--- src/rtl/vga_char_sync.sv ---
// ============================================================================
//  Module   : vga_char_sync
//  Purpose  : Character-rate 800x600@60 VGA timing. Produces the char/line
//             counters, registered hsync/vsync and a look-ahead visible flag.
//             Optional FRAME_COUNT_EN adds a 16-bit completed-frame counter.
//  Revision : 1.0  initial release
// ============================================================================
`default_nettype none

module vga_char_sync #(
    parameter int H_VISIBLE = 100,
    parameter int H_FRONT   = 5,
    parameter int H_SYNC    = 16,
    parameter int H_BACK    = 11,
    parameter int V_VISIBLE = 600,
    parameter int V_FRONT   = 1,
    parameter int V_SYNC    = 4,
    parameter int V_BACK    = 23,
    parameter bit H_POL     = 1'b1,
    parameter bit V_POL     = 1'b1
) (
    input  logic        char_clock,
    input  logic        reset,
    output logic [7:0]  char_count,
    output logic [11:0] line_count,
    output logic        pre_visible,
    output logic        hsync,
    output logic        vsync,
`ifdef FRAME_COUNT_EN
    output logic [15:0] frame_count,
`endif
    output logic        frame_start
);

    localparam int H_TOTAL = H_VISIBLE + H_FRONT + H_SYNC + H_BACK;
    localparam int V_TOTAL = V_VISIBLE + V_FRONT + V_SYNC + V_BACK;

    localparam logic [7:0]  c_h_last     = 8'(H_TOTAL - 1);
    localparam logic [7:0]  c_h_visible  = 8'(H_VISIBLE);
    localparam logic [7:0]  c_hs_start   = 8'(H_VISIBLE + H_FRONT);
    localparam logic [7:0]  c_hs_end     = 8'(H_VISIBLE + H_FRONT + H_SYNC);
    localparam logic [11:0] c_v_last     = 12'(V_TOTAL - 1);
    localparam logic [11:0] c_v_visible  = 12'(V_VISIBLE);
    localparam logic [11:0] c_vs_start   = 12'(V_VISIBLE + V_FRONT);
    localparam logic [11:0] c_vs_end     = 12'(V_VISIBLE + V_FRONT + V_SYNC);

    logic [7:0]  r_char_count;
    logic [11:0] r_line_count;
    logic        r_hsync;
    logic        r_vsync;
    logic        w_char_wrap;
    logic        w_line_wrap;
    logic        w_hsync_next;
    logic        w_vsync_next;

    assign w_char_wrap  = (r_char_count == c_h_last);
    assign w_line_wrap  = (r_line_count == c_v_last);
    assign w_hsync_next = ((r_char_count >= c_hs_start) && (r_char_count < c_hs_end)) ? H_POL : ~H_POL;
    assign w_vsync_next = ((r_line_count >= c_vs_start) && (r_line_count < c_vs_end)) ? V_POL : ~V_POL;

    always_ff @(posedge char_clock) begin
        if (reset) begin
            r_char_count <= '0;
            r_line_count <= '0;
            r_hsync      <= ~H_POL;
            r_vsync      <= ~V_POL;
        end else begin
            r_hsync <= w_hsync_next;
            r_vsync <= w_vsync_next;
            if (w_char_wrap) begin
                r_char_count <= '0;
                r_line_count <= w_line_wrap ? 12'd0 : r_line_count + 12'd1;
            end else begin
                r_char_count <= r_char_count + 8'd1;
            end
        end
    end

`ifdef FRAME_COUNT_EN
    logic [15:0] r_frame_count;

    // Counts on the (H_TOTAL-1,V_TOTAL-1)->(0,0) transition; wraps naturally at 16 bits.
    always_ff @(posedge char_clock) begin
        if (reset) begin
            r_frame_count <= '0;
        end else if (w_char_wrap && w_line_wrap) begin
            r_frame_count <= r_frame_count + 16'd1;
        end
    end

    assign frame_count = r_frame_count;
`endif

    assign char_count  = r_char_count;
    assign line_count  = r_line_count;
    assign hsync       = r_hsync;
    assign vsync       = r_vsync;
    assign pre_visible = (r_char_count < c_h_visible) && (r_line_count < c_v_visible);
    assign frame_start = (r_char_count == 8'd0) && (r_line_count == 12'd0);

endmodule

`default_nettype wire

--- config.mk ---
export PLATFORM = ihp-sg13g2
export DESIGN_NAME = vga_char_sync
export DESIGN_NICKNAME = d
export VERILOG_FILES = /design/src/rtl/vga_char_sync.sv
export SDC_FILE = /design/constraint.sdc
export NUM_CORES = 1
export LEC_CHECK = 0
export BUFFER_PORTS_ARGS = -buffer_cell sg13g2_buf_2
export CAP_MARGIN = 40
export CORE_UTILIZATION = 50
export DETAILED_ROUTE_END_ITERATION = 7
export GPL_ROUTABILITY_DRIVEN = 0
export PLACE_DENSITY = 0.8
export SETUP_SLACK_MARGIN = 0.05
export SYNTH_ARGS = -nofsm -noshare
export SYNTH_HDL_FRONTEND = slang
export SYNTH_SLANG_ARGS = --single-unit
--- constraint.sdc ---
create_clock -name char_clock -period 3.2 [get_ports char_clock]
set_clock_uncertainty 0.2 [all_clocks]
set_input_delay 0.96 -clock char_clock [delete_from_list [all_inputs] [get_ports char_clock]]
set_output_delay 0.96 -clock char_clock [all_outputs]
set_load 0.05 [all_outputs]
==> impl_summary.log, run 1 <==
[metrics] startpoint of the worst hold path: char_count[0]
[metrics] starting utilization of the core area: 54.2%
[metrics] mapped cell area: around 2100 sq um
[metrics] hold bufs inserted after CTS: 0
[metrics] vias in the first global route: 978
[metrics] critical setup path kind: reg -> out
[metrics] Register-to-Register Setup Slack: ~1700 ps
[metrics] Core Rows: 16
[metrics] PortBufs: 25
[metrics] initial detailed-routing violation count: 50
[metrics] synth unique cells: 25
[metrics] share of the synthesized area in the top cell type: between 50% and 60%
[metrics] die extent in y: between 100 and 150 um
[metrics] max-slew violation total from the final report: 0
[metrics] number of placed instances, taps included: 167
[metrics] static power due to leakage: ~94 nW
[metrics] average cell area after synthesis: 17.3 sq um
[metrics] maximum ir drop on the vdd rail: about 0.0028 V
[metrics] cell type contributing the most total cell area after synthesis: sg13g2_dfrbpq_1
[metrics] clock buffers created by TritonCTS: 5
[metrics] launch instance of the worst register-to-register path: char_count[2]
[metrics] count of cells along the worst register-to-register path: 5
[metrics] Sinks on Clock Net: 22
[metrics] slew at the pin closest to its max-slew limit: 392 ps
[metrics] min setup slack post-route: between 700 and 800 ps
[metrics] Metal4 layer wire length in the routed design: ~200 um
[metrics] Synthesis Warnings: 1
[metrics] clock tree from TritonCTS: built
[metrics] synth top area cells: sg13g2_dfrbpq_1, sg13g2_xnor2_1, sg13g2_nor2_1
[metrics] critical path startpoint category: register
[metrics] reg-to-reg endpoint: line_count[7]
[metrics] final worst-path cycle share: between 70% and 80%
[metrics] Worst Hold Path EP: char_count[0]
[metrics] number of synthesized register bits: 22
[metrics] CTS root buffer: sg13g2_buf_2
[metrics] highest net fanout along the worst path: 4
[metrics] routed wire length per instance: between 20 and 25 um
[metrics] HPWL after DPL: around 3.0 mm
[metrics] # diodes: 0
[metrics] number of search-and-repair iterations in the first detailed-routing pass: 4
[metrics] ratio of cells with drive above 1 in the final layout: between 20 and 25%
[metrics] post-layout net count: 176
[metrics] clock slew at the register clock pins of the worst setup and hold paths: 70 ps
[metrics] required time of the critical path: ~2000 ps
[metrics] Setup crit end kind: output port
[metrics] routed wire length on Metal3: roughly 1.6 mm
[metrics] Hold Path Class: reg -> reg
[metrics] Ports: 26
[metrics] Layout area overhead: 18.6%
[metrics] sequential share of the synthesized area: slightly above 50%
[metrics] final sum of negative setup slack: 0 ps
[metrics] die outline width: approximately 100 um
[metrics] DRC violation count after routing: 0
[metrics] global route total overflow: 0
[metrics] highest achievable clock rate: ~400 MHz
[metrics] commonest non-fill, non-tap cell in the layout: sg13g2_buf_2
[metrics] power density over the cells: slightly below 200 nW/um^2
[metrics] minimum clock period after layout: between 2000 and 2500 ps
[metrics] result of the run: finished, final reports clean
[metrics] hold path depth: 1
[metrics] max-fanout violation count: 0
[metrics] Crit path arrival time: around 1300 ps
[metrics] WHS: 156 ps
[metrics] deepest level of the CTS H-tree: 2
[metrics] first-pass GRT wire length: 6.20 mm
[metrics] post-detailed-route via-to-cell ratio: roughly 5.5
[metrics] maximum number of pins on one net before global-route repair: 9
[metrics] All-Layer GR Usage: about 5.9%
[metrics] initial antenna violation count: 0
[metrics] Total Die Area: 10000 sq um
[metrics] cells after synthesis: about 120
[metrics] final number of setup-violating endpoints: 0
[metrics] tapcells inserted: 0
[metrics] maximum buffer depth of the clock tree: 2
[metrics] Routed WL: around 3.8 mm
[metrics] final hold violations: 0
[metrics] area of the core region: slightly below 4000 sq um
[metrics] max-slew headroom at the worst pin: between 80 and 90%
[metrics] fin cells: around 170
[metrics] number of max-cap violations: 0
[metrics] commonest cells after routing, fill and taps aside: sg13g2_buf_2, sg13g2_nor2_1, sg13g2_dfrbpq_1, sg13g2_tiehi, sg13g2_xnor2_1
[metrics] unrepaired setup endpoints after global routing: false
[metrics] clock latency reported for the late side of the worst-skew pair: ~200 ps
[metrics] WL Metal2: between 2 and 2.5 mm
[metrics] placement-stage worst setup slack: about 1000 ps
[metrics] remaining antenna violation count after routing: 0
[metrics] post-cts sizing count: 0
[metrics] share of the core filled with cells in the final layout: 64.3%
[metrics] number of vias after detailed routing: roughly 950
[metrics] number of buffers inserted to repair setup after CTS: 0
==> per-stage QoR <==
| step | total power, mW | area (sq um) |
|---|---|---|
| floorplan | 0.400 | 2280 |
| global placement | 0.406 | 2460 |
| detailed placement | 0.406 | 2460 |
| CTS | 0.495 | 2520 |
| global route | 0.508 | 2520 |
| finish | 0.493 | 2520 |
==> cell type report <==
cell class              count  area (sq um)
clock buffers               5          45.4
repair buffers             26           234
fillers                   213          1400
multi-input cells          94           976
tie cells                  22           160
flip-flops and latches     22          1080
inverters                   3          16.3
clock inverters             2          10.9
==> cell usage after synthesis <==
cell type and count:
sg13g2_a21oi_1 1, sg13g2_and2_1 3, sg13g2_and2_2 1, sg13g2_and3_1 1
sg13g2_and4_1 2, sg13g2_and4_2 1, sg13g2_buf_2 1, sg13g2_buf_4 1
sg13g2_buf_8 1, sg13g2_dfrbpq_1 22, sg13g2_inv_1 3, sg13g2_nand2_1 8
sg13g2_nand3_1 9, sg13g2_nand4_1 4, sg13g2_nor2_1 25, sg13g2_nor2_2 1
sg13g2_nor2b_1 1, sg13g2_nor3_1 6, sg13g2_nor3_2 2, sg13g2_nor4_1 5
sg13g2_nor4_2 1, sg13g2_or2_1 2, sg13g2_tiehi 1, sg13g2_xnor2_1 13
sg13g2_xor2_1 8
==> logic make-up after synthesis <==
family                 after synthesis  synth area share, %
flip-flops                          22                 50.7
AND/OR/NAND/NOR                     72                 31.2
AO/OA/AOI/OAI                        1                0.427
buffers and inverters                6                 2.99
other                                1                0.342
XOR/XNOR                            21                 14.3
==> power by group <==
| part | switching (mW) | total (mW) | internal [mW] |
|---|---|---|---|
| combinational | 0.0179 | 0.0244 | 0.00650 |
| sequential | 0.00301 | 0.375 | 0.372 |
| clock | 0.0604 | 0.0936 | 0.0332 |
==> per-layer routing <==
| metal | global-route usage, % | part of all wire, % | vias up |
|---|---|---|---|
| Metal2 | 15.5 | 53 | 396 |
| Metal4 | 0.199 | 5.1 | 2 |
| Metal3 | 8.67 | 42 | 43 |
| Metal1 | - | - | 513 |
| Metal5 | 0 | 0.052 | - |
==> how the worst max path moves through the flow <==
stage,startpoint,to,slack (ps)
2_1_floorplan,line_count[11],frame_start,610
4_1_cts,line_count[11],frame_start,760
3_5_place_dp,line_count[11],frame_start,1000
3_3_place_gp,line_count[11],frame_start,1070
6_report,line_count[11],frame_start,770
5_1_grt,line_count[11],frame_start,640
==> critical path: stages, from the launching register on <==
cell and delay [ps]:
sg13g2_dfrbpq_1 230, sg13g2_nor4_1 290, sg13g2_and2_1 170, sg13g2_nand3_1 90, sg13g2_nor4_1 120, sg13g2_buf_2 180
==> registers in the layout (all words and copies together) (netlist names) <==
name        flops
line_count     12
char_count      8
hsync           1
vsync           1
Power figures use the tool's default switching activity.
==> inputs of run 2 (changes only) <==
Clock period 3.2 ns to 2.25 ns, I/O delays scaled along.
==> run 2 against run 1 <==
Against the previous run: register-to-register slack lost 950 ps; global-route usage down 0.29 points; clock-buffer cell count stayed put; largest cell class unchanged; worst hold slack better by 6.6 ps; final cell count is the same; utilization grew 0.56 points; design area is 0.86% higher; sequential share of layout area is 0.37 points lower; via count shrank 3.4%; first-iteration DRC count increased by 38%.
==> impl_summary.log, run 2 (synthesized netlist as in run 1, its figures left out) <==
[metrics] critical setup path kind: reg -> out (unchanged)
[metrics] critical path startpoint category: register (unchanged)
[metrics] final sum of negative setup slack: 0 ps (unchanged)
[metrics] post-detailed-route via-to-cell ratio: 5.30 (was 5.48)
[metrics] Core Rows: 16 (unchanged)
[metrics] number of search-and-repair iterations in the first detailed-routing pass: 4 (unchanged)
[metrics] Setup crit end kind: output port (unchanged)
[metrics] ratio of cells with drive above 1 in the final layout: 21.8% (was 20.7%)
[metrics] area of the core region: 3920 sq um (unchanged)
[metrics] Hold Path Class: reg -> reg (unchanged)
[metrics] Metal4 layer wire length in the routed design: 103 um (was 195 um)
[metrics] commonest non-fill, non-tap cell in the layout: sg13g2_buf_2 (unchanged)
[metrics] DRC violation count after routing: 0 (unchanged)
[metrics] PortBufs: 25 (unchanged)
[metrics] vias in the first global route: 962 (was 978)
[metrics] max-fanout violation count: 0 (unchanged)
[metrics] unrepaired setup endpoints after global routing: false (unchanged)
[metrics] initial antenna violation count: 0 (unchanged)
[metrics] clock slew at the register clock pins of the worst setup and hold paths: 60 ps (was 70 ps)
[metrics] first-pass GRT wire length: 5.75 mm (was 6.20 mm)
[metrics] flip-flop count of the largest register after layout: 12 (unchanged)
[metrics] result of the run: finished, final reports clean (unchanged)
[metrics] power density over the cells: 274 nW/um^2 (was 196 nW/um^2)
[metrics] deepest level of the CTS H-tree: 2 (unchanged)
[metrics] maximum ir drop on the vdd rail: 0.00259 V (was 0.00277 V)
[metrics] number of inserted filler cells in the final layout: 204 (was 213)
[metrics] number of placed instances, taps included: 167 (unchanged)
[metrics] Ports: 26 (unchanged)
[metrics] minimum clock period after layout: slightly above 2000 ps
[metrics] tapcells inserted: 0 (unchanged)
[metrics] maximum number of pins on one net before global-route repair: 9 (unchanged)
[metrics] HPWL after DPL: 2.81 mm (was 3.02 mm)
[metrics] highest achievable clock rate: slightly below 500 MHz
[metrics] global route total overflow: 0 (unchanged)
[metrics] fin cells: 174 (unchanged)
[metrics] remaining antenna violation count after routing: 0 (unchanged)
[metrics] max-slew violation total from the final report: 0 (unchanged)
[metrics] commonest cells after routing, fill and taps aside: sg13g2_buf_2, sg13g2_nor2_1, sg13g2_dfrbpq_1, sg13g2_tiehi, sg13g2_xnor2_1 (unchanged)
[metrics] final worst-path cycle share: 89.3%
[metrics] post-layout net count: 176 (unchanged)
[metrics] All-Layer GR Usage: 5.59% (was 5.88%)
[metrics] highest net fanout along the worst path: 4 (unchanged)
[metrics] CTS root buffer: sg13g2_buf_2 (unchanged)
[metrics] static power due to leakage: 96.6 nW (was 94.3 nW)
[metrics] Routed WL: 3.63 mm (was 3.82 mm)
[metrics] number of max-cap violations: 0 (unchanged)
[metrics] # diodes: 0 (unchanged)
[metrics] maximum buffer depth of the clock tree: 2 (unchanged)
[metrics] clock tree from TritonCTS: built (unchanged)
[metrics] Sinks on Clock Net: 22 (unchanged)
[metrics] routed wire length per instance: 20.9 um (was 22.0 um)
[metrics] Crit path arrival time: 1140 ps (was 1270 ps)
[metrics] final hold violations: 0 (unchanged)
[metrics] die extent in y: 100 um (unchanged)
[metrics] clock buffers created by TritonCTS: 5 (unchanged)
[metrics] starting utilization of the core area: 54.2% (unchanged)
[metrics] routed wire length on Metal3: 1.58 mm (was 1.60 mm)
[metrics] Register-to-Register Setup Slack: 740 ps (was 1690 ps)
[metrics] WL Metal2: 1.95 mm (was 2.02 mm)
[metrics] number of vias after detailed routing: 922 (was 954)
[metrics] final number of setup-violating endpoints: 0 (unchanged)
[metrics] Layout area overhead: 19.6% (was 18.6%)
[metrics] Total Die Area: 10000 sq um (unchanged)
[metrics] initial detailed-routing violation count: 69 (was 50)
[metrics] slew at the pin closest to its max-slew limit: 399 ps (was 392 ps)
[metrics] clock latency reported for the late side of the worst-skew pair: 200 ps (about the same)
[metrics] max-slew headroom at the worst pin: 84.1% (was 84.4%)
[metrics] die outline width: 100 um (unchanged)
[metrics] required time of the critical path: 1370 ps (was 2040 ps)
-- run 2: changes by cell type in the layout (fill, tap and decap cells not counted) --
cell           before  now
sg13g2_nor4_1       5    3
sg13g2_nor4_2       1    3
-- run 2: timing repair --
item,CTS,global route
hold buffers,0,0
gates resized for setup,0,1
setup buffers,0,0
setup endpoints to repair,0,1
-- run 2: path summary, 6_finish.rpt --
check                  from       endpoint  cells past startpoint
max          line_count[11]    frame_start                      5
min           char_count[0]  char_count[0]                      1
max reg2reg   char_count[0]  line_count[7]                      5
min reg2reg   char_count[0]  char_count[0]                      1
-- run 2: worst max-delay path: stages (launching register included) --
cell and delay (ps):
sg13g2_dfrbpq_1 230, sg13g2_nor4_2 190, sg13g2_and2_1 140, sg13g2_nand3_1 100
sg13g2_nor4_2 100, sg13g2_buf_2 180
-- run 2: where the power goes --
group	switching [mW]	total, mW	internal, mW
clock network	0.0805	0.128	0.0470
logic	0.0248	0.0347	0.00990
registers	0.00457	0.534	0.530
total	0.110	0.696	0.587
-- run 2: layer usage --
metal,part of all wire (%),up-vias,track usage (%)
Metal2,54,396,13.8
Metal1,-,510,-
Metal3,43,16,9.04
Metal5,0,-,0
Metal4,2.8,0,0.0498
-- run 2: metrics by stage --
stage	setup WS [ps]	util [%]	instance area [sq um]	power [mW]	hold slack, ps
after detailed placement	414	63.1	2470	0.579	139
after floorplan	59.1	-	2290	0.569	260
after CTS	167	64.6	2530	0.701	161
after global routing	106	64.9	2540	0.720	200
final	240	64.9	2540	0.696	163
after global placement	419	63.1	2470	0.578	143
-- run 2: cell type report --
| class | instances | area, sq um | share of cell area, % |
|---|---|---|---|
| clock buffer | 5 | 45.4 | 1.78 |
| timing repair buffer | 26 | 234 | 9.21 |
| sequential | 22 | 1080 | 42.4 |
| tie | 22 | 160 | 6.28 |
| clock inverter | 2 | 10.9 | 0.428 |
| inverter | 3 | 16.3 | 0.642 |
| multi-input combinational | 94 | 998 | 39.3 |
